`src/rtl/keypad_scanner.sv`:
```
// 4x4 matrix keypad scanner: drives active-low columns, synchronises and debounces
// the rows, and emits a registered hex key code with a one-cycle valid strobe.
module keypad_scanner #(
    parameter int SCAN_DIV     = 16,
    parameter int DEBOUNCE_CNT = 4
) (
    input  logic       clk,
    input  logic       rst_n,
    input  logic       ena,
    input  logic [3:0] row_in,
    output logic [3:0] col_out,
    output logic [3:0] key_code,
    output logic       key_valid,
    output logic       key_held,
    output logic       multi_err
);
    localparam int DW = $clog2(SCAN_DIV);
    localparam int CW = $clog2(DEBOUNCE_CNT + 1);
    localparam logic [DW-1:0] DWELL_LAST = DW'(SCAN_DIV - 1);
    localparam logic [CW-1:0] CNT_DONE   = CW'(DEBOUNCE_CNT);

    typedef enum logic [1:0] {SCAN, DEBOUNCE, PRESSED, RELEASE} state_t;

    state_t          state, state_n;
    logic [3:0]      sync1, sync2;
    logic [DW-1:0]   dwell, dwell_n;
    logic [CW-1:0]   cnt, cnt_n;
    logic [1:0]      col, col_n;
    logic [1:0]      row_q, row_n;
    logic [3:0]      code_n;
    logic            valid_n, held_n, merr_n;
    logic            tick, s_none, s_single, s_multi;
    logic [1:0]      s_row;

    function automatic logic [3:0] key_map(input logic [1:0] r, input logic [1:0] c);
        case ({r, c})
            4'h0: key_map = 4'h1;  4'h1: key_map = 4'h2;  4'h2: key_map = 4'h3;  4'h3: key_map = 4'hA;
            4'h4: key_map = 4'h4;  4'h5: key_map = 4'h5;  4'h6: key_map = 4'h6;  4'h7: key_map = 4'hB;
            4'h8: key_map = 4'h7;  4'h9: key_map = 4'h8;  4'hA: key_map = 4'h9;  4'hB: key_map = 4'hC;
            4'hC: key_map = 4'hE;  4'hD: key_map = 4'h0;  4'hE: key_map = 4'hF;  default: key_map = 4'hD;
        endcase
    endfunction

    assign col_out = ~(4'b0001 << col);

    // Sample classification; a multi-row sample behaves as "no key"
    assign tick     = (dwell == DWELL_LAST);
    assign s_single = $onehot(~sync2);
    assign s_multi  = (sync2 != 4'hF) && !s_single;
    assign s_none   = !s_single;
    always_comb begin
        case (sync2)
            4'b1110: s_row = 2'd0;
            4'b1101: s_row = 2'd1;
            4'b1011: s_row = 2'd2;
            default: s_row = 2'd3;
        endcase
    end

    always_ff @(posedge clk or negedge rst_n) begin
        if (!rst_n) begin
            sync1     <= 4'hF;
            sync2     <= 4'hF;
            state     <= SCAN;
            dwell     <= '0;
            cnt       <= '0;
            col       <= 2'd0;
            row_q     <= 2'd0;
            key_code  <= 4'h0;
            key_valid <= 1'b0;
            key_held  <= 1'b0;
            multi_err <= 1'b0;
        end else begin
            sync1     <= row_in;
            sync2     <= sync1;
            state     <= state_n;
            dwell     <= dwell_n;
            cnt       <= cnt_n;
            col       <= col_n;
            row_q     <= row_n;
            key_code  <= code_n;
            key_valid <= valid_n;
            key_held  <= held_n;
            multi_err <= merr_n;
        end
    end

    always_comb begin
        state_n = state;
        dwell_n = dwell;
        cnt_n   = cnt;
        col_n   = col;
        row_n   = row_q;
        code_n  = key_code;
        valid_n = 1'b0;
        held_n  = key_held;
        merr_n  = multi_err;
        if (ena) begin
            dwell_n = tick ? '0 : dwell + DW'(1);
            if (tick) begin
                if (s_multi) merr_n = 1'b1;
                case (state)
                    SCAN: begin
                        if (s_single) begin
                            row_n = s_row;
                            if (DEBOUNCE_CNT == 1) begin
                                state_n = PRESSED;
                                code_n  = key_map(s_row, col);
                                valid_n = 1'b1;
                                held_n  = 1'b1;
                            end else begin
                                state_n = DEBOUNCE;
                                cnt_n   = CW'(1);
                            end
                        end else begin
                            col_n = col + 2'd1;
                        end
                    end
                    DEBOUNCE: begin
                        if (s_single && s_row == row_q) begin
                            cnt_n = cnt + CW'(1);
                            if (cnt + CW'(1) == CNT_DONE) begin
                                state_n = PRESSED;
                                code_n  = key_map(row_q, col);
                                valid_n = 1'b1;
                                held_n  = 1'b1;
                            end
                        end else begin
                            state_n = SCAN;
                            col_n   = col + 2'd1;
                        end
                    end
                    PRESSED: begin
                        if (s_none) begin
                            if (DEBOUNCE_CNT == 1) begin
                                state_n = SCAN;
                                held_n  = 1'b0;
                                col_n   = col + 2'd1;
                            end else begin
                                state_n = RELEASE;
                                cnt_n   = CW'(1);
                            end
                        end
                    end
                    default: begin // RELEASE
                        if (s_none) begin
                            cnt_n = cnt + CW'(1);
                            if (cnt + CW'(1) == CNT_DONE) begin
                                state_n = SCAN;
                                held_n  = 1'b0;
                                col_n   = col + 2'd1;
                            end
                        end else begin
                            state_n = PRESSED;
                        end
                    end
                endcase
            end
        end
    end
endmodule

```
`config.mk`:
```
export PLATFORM = asap7
export DESIGN_NAME = keypad_scanner
export DESIGN_NICKNAME = d
export VERILOG_FILES = /design/src/rtl/keypad_scanner.sv
export SDC_FILE = /design/constraint.sdc
export NUM_CORES = 1
export LEC_CHECK = 0
export BUFFER_PORTS_ARGS = -buffer_cell BUFx4_ASAP7_75t_R
export CAP_MARGIN = 10
export CORE_MARGIN = 1
export CORE_UTILIZATION = 63
export CORNER = BC
export DETAILED_ROUTE_END_ITERATION = 12
export PLACE_DENSITY = 0.83
export SKIP_CTS_REPAIR_TIMING = 1
export SYNTH_ARGS = -nofsm -noshare
export SYNTH_HDL_FRONTEND = slang
export SYNTH_SLANG_ARGS = --single-unit
```
`constraint.sdc`:
```
# times in ps, capacitances in fF
create_clock -name clk -period 390 [get_ports clk]
set_input_delay 78 -clock clk [delete_from_list [all_inputs] [get_ports clk]]
set_output_delay 78 -clock clk [all_outputs]
set_load 2 [all_outputs]
```
==> results of run 1 <==
==> cells by family after synthesis <==
logic type / Yosys count / share of synthesized area
AND/OR/NAND/NOR: 49 / 0.199
other: 1 / 0.00188
buffers and inverters: 35 / 0.0883
AO/OA/AOI/OAI: 39 / 0.193
flip-flops: 28 / 0.456
adder cells (fa/ha/maj): 1 / 0.00564
XOR/XNOR: 8 / 0.0564
==> area by class of cell <==
class / count / share of cell area
Timing Repair Buffer: 17 / 0.0642
Inverter: 27 / 0.0453
Tie cell: 28 / 0.0453
Sequential cell: 28 / 0.392
Tap cell: 44 / 0.0474
Multi-Input combinational cell: 97 / 0.391
Clock buffer: 4 / 0.0146
==> flip-flops by register name (all words and copies together) (netlist names) <==
| signal | cells |
|---|---|
| dwell | 4 |
| key_code | 4 |
| sync1 | 4 |
| sync2 | 4 |
| cnt | 3 |
| col | 2 |
| row_q | 2 |
| state | 2 |
| key_held | 1 |
| key_valid | 1 |
| multi_err | 1 |
==> metrics by stage <==
| stage | setup WS, ps | hold slack [ps] | cell area, sq um |
|---|---|---|---|
| after floorplan | 159 | 30.8 | 24.5 |
| after global placement | 131 | 31.1 | 26.7 |
| after detailed placement | 128 | 31.4 | 26.7 |
| after CTS | 136 | 31.9 | 27.0 |
| after global routing | 128 | 33.2 | 27.0 |
| final | 136 | 31.9 | 27.0 |
==> routing by layer <==
metal | GRT usage | share of wire | vias to the layer above
M1 | - | - | 591
M2 | 0.161 | 0.34 | 865
M3 | 0.167 | 0.55 | 85
M4 | 0.0183 | 0.082 | 14
M5 | 0.0185 | 0.022 | 0
M6 | 0 | 0 | 0
M7 | 0 | 0 | -
==> Yosys cell counts <==
library cell	count
AND4x2	1
NAND2x2	1
INVx1	24
OA22x2	2
MAJx2	1
BUFx6f	3
DFFASRHQNx1	28
AO221x1	3
AOI211x1	1
OR3x1	9
AND3x1	7
INVx2	3
TIEHIx1	1
AO32x1	1
NAND2x1	4
AND2x2	3
OR4x2	2
OA21x2	9
OR5x1	2
OR3x2	1
XOR2x2	2
OR2x2	7
OR3x4	2
BUFx2	3
OA33x2	1
AO221x2	1
BUFx3	2
AO21x1	11
OR4x1	3
AO211x2	1
AOI22x1	1
AO21x2	2
NOR2x1	7
OAI21x1	2
XNOR2x2	4
AOI21x1	4
XNOR2x1	2
==> power by group through the flow <==
stage	Combinational (mW)	Clock [mW]	Sequential (mW)
5_1_grt	0.168	0.0561	0.182
2_1_floorplan	0.159	0	0.156
3_5_place_dp	0.160	0	0.182
4_1_cts	0.160	0.0535	0.179
3_3_place_gp	0.156	0	0.181
6_report	0.160	0.0525	0.179
==> worst max path at each step <==
| stage | start | endpoint | slack (ps) | cells after the start |
|---|---|---|---|---|
| global route | col[0]$_DFFE_PN0P_ | col_out[1] | 128 | 3 |
| floorplan | ena | cnt[2]$_DFFE_PN0P_ | 159 | 7 |
| finish | col[0]$_DFFE_PN0P_ | col_out[1] | 136 | 3 |
| detailed placement | ena | cnt[2]$_DFFE_PN0P_ | 128 | 7 |
| global placement | ena | cnt[2]$_DFFE_PN0P_ | 131 | 7 |
| CTS | col[0]$_DFFE_PN0P_ | col_out[1] | 136 | 3 |
==> flow_summary.json, run 1 <==
{
  "yosysWarnings": 1,
  "avgSynthCellArea_sq_um": 0.145,
  "drv_cap": 0,
  "nFillCells": 187,
  "drive_above_1_share": 0.318,
  "power_density_nw_per_um2": 14500,
  "min_path_type": "register to register",
  "p_leak_nw": 13.7,
  "clock_sink_count": 28,
  "crit_path_max_incr_delay_ps": 69,
  "wl_m3_um": 203,
  "first_iter_violations": 38,
  "place.port_buffers": 17,
  "rr_startpoint": "sync2[2]$_DFF_PN1_",
  "max-slew-margin-rel": 0.794,
  "final_cell_mix": "28 x DFFASRHQNx1, 28 x TIEHIx1, 24 x INVx1",
  "multi_input_area_sq_um": 10.6,
  "grt_use_total": 0.0752,
  "worst_setup_path_end_kind": "primary output",
  "setup_tns_ps": 0,
  "setup_viol_count_final": 0,
  "cts_tree": "built",
  "netlist-cell-type-count": 37,
  "grt_pass1_wl_um": 638,
  "hold-path-endpoint": "sync2[2]$_DFF_PN1_",
  "instances_no_fill": 245,
  "path_class": "register to primary output",
  "grt_pass1_vias": 1442,
  "hpwl_um": 290,
  "power.switching_mw": 0.149,
  "diodes": 0,
  "firstDrtPassIters": 2,
  "num_vias": 1555,
  "vdd_drop_max_uv": 4490,
  "fp.dieArea_sq_um": 65.3,
  "status": "completed",
  "grt_overflow_total": 0,
  "die_h_um": 8.08,
  "wl_per_cell_um": 1.49,
  "worstHoldPathCells": 1,
  "power_frac_seq": 0.457,
  "start_kind": "register",
  "clkPwrFrac": 0.134,
  "hold_viol": 0,
  "ys_seq_elements": 28,
  "crit_path_top_delay_cell": "DFFASRHQNx1",
  "path_delay_family": "flip-flops",
  "r2r_end": "cnt[1]$_DFFE_PN0P_",
  "dpl.cell_count": 241,
  "crit_chain": "INVx1 -> NAND2x1 -> BUFx4",
  "wl_um": 366,
  "antenna_left": 0,
  "yosysSeqAreaShare": 0.456,
  "worst_slew_pin_slew_ps": 65.9,
  "switching_share": 0.380,
  "cts_root_buf": "BUFx2",
  "fmax_ghz": 3.93,
  "rsz0062_at_grt": "no",
  "area_growth_pct": 16.2,
  "cts_buffers": 3,
  "synth_top_area_frac": 0.456,
  "synth_area_leaders": "DFFASRHQNx1 46%, INVx1 4.5%, AO21x1 4.1%",
  "clk_pin_slew_worst_paths_ps": 32,
  "hold_start": "sync1[2]$_DFF_PN1_",
  "nNetsFinal": 209,
  "ctsHtreeMaxLevel": 1,
  "worstSkewPairLatency_ps": 37,
  "final-seq-area_sq_um": 10.6,
  "fin_util": 0.753,
  "p_int_mw": 0.243,
  "wl_m2_um": 124,
  "worstPathRequired_ps": 312,
  "grt_max_degree": 29,
  "r2r_cells": 6,
  "drt-vias-per-instance": 6.35,
  "routabilityCongestion": 0.498,
  "coreArea_sq_um": 35.9,
  "drv_slew": 0,
  "initial_core_util": 0.648,
  "critPathBufInv": 2,
  "power_frac_comb": 0.409,
  "synth_area_leader_cell": "DFFASRHQNx1",
  "die_w_um": 8.08,
  "min_period_ps": 254,
  "drcViolationCount": 0,
  "syn_inst": 161,
  "ios": 18,
  "period_share": 0.652,
  "cts_buffer_depth": 2,
  "regToRegSetupSlack_ps": 165,
  "p_total_mw": 0.392,
  "rows": 22,
  "clock-skew-final_ps": 3.35,
  "syn_area_sq_um": 23.3,
  "m4_length_um": 30,
  "crit_arrival_ps": 176,
  "critPathMaxFanout": 10
}
No activity file was read; power rests on OpenSTA's default activity.
==> inputs of run 2 (changes only) <==
--- a/config.mk
+++ b/config.mk
@@ -8,10 +8,10 @@
 export BUFFER_PORTS_ARGS = -buffer_cell BUFx4_ASAP7_75t_R
 export CAP_MARGIN = 10
 export CORE_MARGIN = 1
-export CORE_UTILIZATION = 63
+export CORE_UTILIZATION = 58
 export CORNER = BC
 export DETAILED_ROUTE_END_ITERATION = 12
-export PLACE_DENSITY = 0.83
+export PLACE_DENSITY = 0.77
 export SKIP_CTS_REPAIR_TIMING = 1
 export SYNTH_ARGS = -nofsm -noshare
 export SYNTH_HDL_FRONTEND = slang
==> constraint.sdc (replaced) <==
# times in ps, capacitances in fF
create_clock -name clk -period 250 [get_ports clk]
set_input_delay 50 -clock clk [delete_from_list [all_inputs] [get_ports clk]]
set_output_delay 50 -clock clk [all_outputs]
set_load 2 [all_outputs]
==> flow_summary.json, run 2 (synthesized netlist as in run 1, its figures left out) <==
{
  "final_cell_mix": "28 x DFFASRHQNx1, 28 x TIEHIx1, 24 x INVx1",
  "worstSkewPairLatency_ps": 39,
  "nFillCells": 220,
  "start_kind": "register",
  "crit_start": "col[0]$_DFFE_PN0P_",
  "wl_m3_um": 173,
  "regToRegSetupSlack_ps": 25,
  "cts_tree": "built",
  "cp-endpoint": "col_out[1]",
  "ios": 18,
  "clock-skew-final_ps": 4.44,
  "grt_use_total": 0.0661,
  "fp.dieArea_sq_um": 69.5,
  "firstDrtPassIters": 2,
  "critPathMaxFanout": 10,
  "worst_setup_path_end_kind": "primary output",
  "hpwl_um": 266,
  "setup_tns_ps": 0,
  "routabilityCongestion": 0.481,
  "status": "completed",
  "grt_pass1_vias": 1401,
  "first_iter_violations": 23,
  "crit_arrival_ps": 178,
  "r2r_end": "cnt[2]$_DFFE_PN0P_",
  "rr_startpoint": "sync2[1]$_DFF_PN1_",
  "worstPathRequired_ps": 200,
  "whs_ps": 10.5,
  "r2r_cells": 6,
  "cts_root_buf": "BUFx2",
  "period_share": 0.910,
  "setup_viol_count_final": 0,
  "crit_path_top_delay_cell": "DFFASRHQNx1",
  "cts_buffers": 3,
  "min_path_type": "input pin to register",
  "drv_slew": 0,
  "wl_m2_um": 127,
  "die_h_um": 8.34,
  "grt_max_degree": 29,
  "ctsHtreeMaxLevel": 1,
  "die_w_um": 8.34,
  "antenna_left": 0,
  "drcViolationCount": 0,
  "hold_viol": 0,
  "fmax_ghz": 4.39,
  "grt_overflow_total": 0,
  "nNetsFinal": 213,
  "min_period_ps": 228,
  "m4_length_um": 27,
  "clock_sink_count": 28,
  "worst_slew_pin_slew_ps": 61.4,
  "clk_pin_slew_worst_paths_ps": 35,
  "rsz0062_at_grt": "no",
  "p_total_mw": 0.606,
  "crit_path_max_incr_delay_ps": 70,
  "area_growth_pct": 17.5,
  "place.port_buffers": 17,
  "grt_pass1_wl_um": 591,
  "p_leak_nw": 13.9,
  "path_class": "register to primary output",
  "max-slew-margin-rel": 0.808,
  "diodes": 0,
  "coreArea_sq_um": 38.9,
  "power_density_nw_per_um2": 22200,
  "crit_chain": "INVx1 -> NAND2x1 -> BUFx4",
  "drv_cap": 0,
  "rows": 23,
  "cts_buffer_depth": 2,
  "wl_um": 337,
  "drive_above_1_share": 0.332,
  "worstHoldPathCells": 1,
  "initial_core_util": 0.599,
  "num_vias": 1507,
  "wl_per_cell_um": 1.34,
  "vdd_drop_max_uv": 6540,
  "drt-vias-per-instance": 6.00
}
run 2: cell types whose count changed in the layout (fill, tap and decap cells not counted):
| cell | previous run | this run |
|---|---|---|
| BUFx3 | 0 | 4 |
| BUFx8 | 1 | 0 |
| INVx3 | 0 | 1 |
run 2: worst max-delay path, delay by kind of cell, from the launching register on:
kind	cells	cell delay (ps)
AND/OR/NAND/NOR	1	16
buffers and inverters	2	51
flip-flops	1	70
run 2: worst min path at each step:
stage / startpoint / endpoint
2_1_floorplan: rst_n / sync1[0]$_DFF_PN1_
3_5_place_dp: sync1[3]$_DFF_PN1_ / sync2[3]$_DFF_PN1_
4_1_cts: row_in[3] / sync1[3]$_DFF_PN1_
3_3_place_gp: sync1[1]$_DFF_PN1_ / sync2[1]$_DFF_PN1_
6_report: row_in[0] / sync1[0]$_DFF_PN1_
5_1_grt: row_in[0] / sync1[0]$_DFF_PN1_
run 2: area by class of cell:
cell class | count | area (sq um) | share of cell area
Timing Repair Buffer | 21 | 2.08 | 0.0762
Tie cell | 28 | 1.22 | 0.0448
Tap cell | 46 | 1.34 | 0.0490
Inverter | 27 | 1.22 | 0.0448
Sequential cell | 28 | 10.6 | 0.388
Clock inverter | 1 | 0.0729 | 0.00267
Multi-Input combinational cell | 97 | 10.6 | 0.386
Clock buffer | 3 | 0.219 | 0.00800
run 2: power by group:
part / leakage (nW) / total [mW] / switching, mW / internal, mW
clock network: 0.179 / 0.0701 / 0.0511 / 0.0190
registers: 3.31 / 0.262 / 0.0542 / 0.208
logic: 10.4 / 0.273 / 0.129 / 0.145
run 2: routing by layer:
| metal | vias up | part of all wire | GRT usage |
|---|---|---|---|
| M3 | 61 | 0.51 | 0.138 |
| M2 | 835 | 0.38 | 0.141 |
| M1 | 600 | - | - |
| M7 | - | 0 | 0 |
| M6 | 0 | 0 | 0 |
| M5 | 0 | 0.027 | 0.0210 |
| M4 | 11 | 0.080 | 0.0236 |
run 2: through the flow:
| stage | cell area [sq um] | setup WS (ps) | utilization | instances |
|---|---|---|---|---|
| 6_report | 27.4 | 22.4 | 0.703 | 251 |
| 5_1_grt | 27.4 | 14.7 | 0.703 | 251 |
| 2_1_floorplan | 24.5 | 47.4 | - | 188 |
| 3_3_place_gp | 27.1 | 25.2 | 0.696 | 247 |
| 4_1_cts | 27.4 | 21.1 | 0.703 | 251 |
| 3_5_place_dp | 27.1 | 23.9 | 0.696 | 247 |
==> inputs of run 3 (changes only) <==
--- a/config.mk
+++ b/config.mk
@@ -5,13 +5,14 @@
 export SDC_FILE = /design/constraint.sdc
 export NUM_CORES = 1
 export LEC_CHECK = 0
+export ABC_AREA = 1
 export BUFFER_PORTS_ARGS = -buffer_cell BUFx4_ASAP7_75t_R
 export CAP_MARGIN = 10
 export CORE_MARGIN = 1
-export CORE_UTILIZATION = 58
+export CORE_UTILIZATION = 59
 export CORNER = BC
 export DETAILED_ROUTE_END_ITERATION = 12
-export PLACE_DENSITY = 0.77
+export PLACE_DENSITY = 0.78
 export SKIP_CTS_REPAIR_TIMING = 1
 export SYNTH_ARGS = -nofsm -noshare
 export SYNTH_HDL_FRONTEND = slang
==> flow_summary.json, run 3 <==
{
  "clkPwrFrac": 0.134,
  "p_int_mw": 0.364,
  "final_common_cell": "INVx1",
  "nFillCells": 205,
  "ys.flop_type": "DFFASRHQNx1",
  "rows": 23,
  "drive_above_1_share": 0.253,
  "syn_inst": 180,
  "routabilityCongestion": 0.515,
  "period_share": 0.881,
  "placed_area_sq_um": 29.2,
  "worst_slew_pin_slew_ps": 55.7,
  "ys_seq_elements": 28,
  "min_period_ps": 220,
  "yosysSeqAreaShare": 0.420,
  "grt_use_total": 0.0668,
  "grt_pass1_vias": 1474,
  "whs_ps": 12.6,
  "grt_max_degree": 29,
  "fin_area_sq_um": 29.6,
  "cts_buffer_depth": 2,
  "coreArea_sq_um": 40.2,
  "regToRegSetupSlack_ps": 30,
  "num_vias": 1532,
  "crit_start": "sync2[0]$_DFF_PN1_",
  "worstHoldPathCells": 1,
  "syn_area_sq_um": 25.3,
  "hold-path-endpoint": "sync1[3]$_DFF_PN1_",
  "die_w_um": 8.55,
  "ctsHtreeMaxLevel": 1,
  "firstDrtPassIters": 3,
  "worstSkewPairLatency_ps": 37,
  "fmax_ghz": 4.54,
  "synth_area_leader_cell": "DFFASRHQNx1",
  "yosysWarnings": 1,
  "grt_overflow_total": 0,
  "rsz0062_at_grt": "no",
  "critPathMaxFanout": 5,
  "setup_viol_count_final": 0,
  "power.switching_mw": 0.248,
  "rr_startpoint": "sync2[0]$_DFF_PN1_",
  "synth_top_area_frac": 0.420,
  "final_cell_mix": "30 x INVx1, 28 x DFFASRHQNx1, 28 x TIEHIx1",
  "r2r_cells": 6,
  "ios": 18,
  "hold_viol": 0,
  "drv_slew": 0,
  "synthTopCellsByCount": "30 x INVx1, 28 x DFFASRHQNx1, 20 x NAND2x1",
  "r2r_end": "key_code[1]$_DFFE_PN0P_",
  "place.port_buffers": 17,
  "synth_most_common_cell": "INVx1",
  "wl_per_cell_um": 1.31,
  "max-slew-margin-rel": 0.826,
  "drv_cap": 0,
  "power_frac_comb": 0.492,
  "crit_arrival_ps": 244,
  "min_path_type": "input pin to register",
  "synth-async-reset-ratio": 1.00,
  "switching_share": 0.405,
  "synth_area_leaders": "DFFASRHQNx1 42%, OAI21x1 7.4%, NAND2x1 6.9%",
  "first_iter_violations": 21,
  "initial_core_util": 0.629,
  "cts_buffers": 3,
  "clk_pin_slew_worst_paths_ps": 32,
  "power_density_nw_per_um2": 20600,
  "clock-skew-final_ps": 3.67,
  "drt-vias-per-instance": 5.65,
  "cts_root_buf": "BUFx2",
  "hpwl_um": 303,
  "grt_pass1_wl_um": 619,
  "instances_no_fill": 271,
  "p_leak_nw": 15.8,
  "netlist-cell-type-count": 29,
  "area_growth_pct": 17.1,
  "clock_sink_count": 28,
  "dpl.cell_count": 267,
  "cts_tree": "built",
  "path_class": "register to register",
  "final-seq-area_sq_um": 10.6,
  "setup_tns_ps": 0,
  "die_h_um": 8.55,
  "worstPathRequired_ps": 273,
  "fp.dieArea_sq_um": 73.1,
  "fin_util": 0.736,
  "power_frac_seq": 0.374,
  "multi_input_area_sq_um": 12.7,
  "diodes": 0,
  "worst_setup_path_end_kind": "register",
  "antenna_left": 0,
  "wl_um": 354,
  "status": "completed",
  "avgSynthCellArea_sq_um": 0.141,
  "hold_start": "row_in[3]",
  "drcViolationCount": 0,
  "start_kind": "register",
  "nNetsFinal": 233,
  "vdd_drop_max_uv": 6410
}
==> run 3: cell types whose count changed in the layout (fill, tap and decap cells not counted), moves of 4 or more <==
| cell | change |
|---|---|
| NOR2x1 | +9 |
| NAND3x1 | +4 |
| NOR2x2 | +5 |
| OA21x2 | -4 |
| NAND2x2 | +6 |
| BUFx3 | -4 |
| OAI21x1 | +14 |
| OR2x2 | -5 |
| INVx1 | +6 |
| NAND2x1 | +16 |
| OR3x1 | -8 |
==> run 3: cells by family (layout without fill, tap and decap cells) <==
logic type      after synthesis  in the layout  synth area share
simple gates                 66             66             0.277
compound gates               40             40             0.175
flops                        28             28             0.420
buf+inv                      37             55            0.0755
other cells                   1             28           0.00173
xor+xnor                      8              8            0.0519
==> run 3: worst max path at each step <==
| stage | endpoint | cells after the start |
|---|---|---|
| 6_report | key_code[1]$_DFFE_PN0P_ | 6 |
| 2_1_floorplan | state[0]$_DFFE_PN0P_ | 7 |
| 3_5_place_dp | key_code[0]$_DFFE_PN0P_ | 6 |
| 4_1_cts | key_code[1]$_DFFE_PN0P_ | 6 |
| 5_1_grt | state[0]$_DFFE_PN0P_ | 7 |
| 3_3_place_gp | key_code[3]$_DFFE_PN0P_ | 8 |
==> run 3: routing by layer <==
metal | up-vias | track usage | part of all wire | wire [um]
M1 | 618 | - | - | -
M2 | 845 | 0.140 | 0.36 | 129
M3 | 59 | 0.154 | 0.55 | 195
M4 | 10 | 0.0165 | 0.065 | 23
M5 | 0 | 0.0118 | 0.014 | 5
M6 | 0 | 0 | 0 | 0
M7 | - | 0 | 0 | 0
==> run 3: through the flow <==
step / worst slack, ps / total power, mW
6_report: 29.8 / 0.611
5_1_grt: 22.4 / 0.633
4_1_cts: 29.1 / 0.616
3_5_place_dp: 35.6 / 0.535
3_3_place_gp: 38.4 / 0.529
2_1_floorplan: 46.3 / 0.489
==> run 3: area by class of cell <==
class,instances,area share
multi-input combinational,114,0.430
sequential,28,0.358
timing repair buffer,17,0.0586
inverter,34,0.0532
tap,46,0.0453
tie,28,0.0414
clock buffer,4,0.0133
==> run 3: power by group through the flow <==
| stage | registers (mW) | clock network, mW | logic [mW] |
|---|---|---|---|
| global route | 0.232 | 0.0878 | 0.313 |
| finish | 0.229 | 0.0817 | 0.301 |
| floorplan | 0.223 | 0 | 0.266 |
| global placement | 0.233 | 0 | 0.297 |
| detailed placement | 0.234 | 0 | 0.301 |
| CTS | 0.229 | 0.0848 | 0.302 |
==> run 3: worst max-delay path: stages, from the launching register on <==
cell         delay (ps)
DFFASRHQNx1          65
XOR2x1               25
NAND2x2              16
NAND2x2              18
OAI21x1              19
OR4x1                47
OAI21x1              14
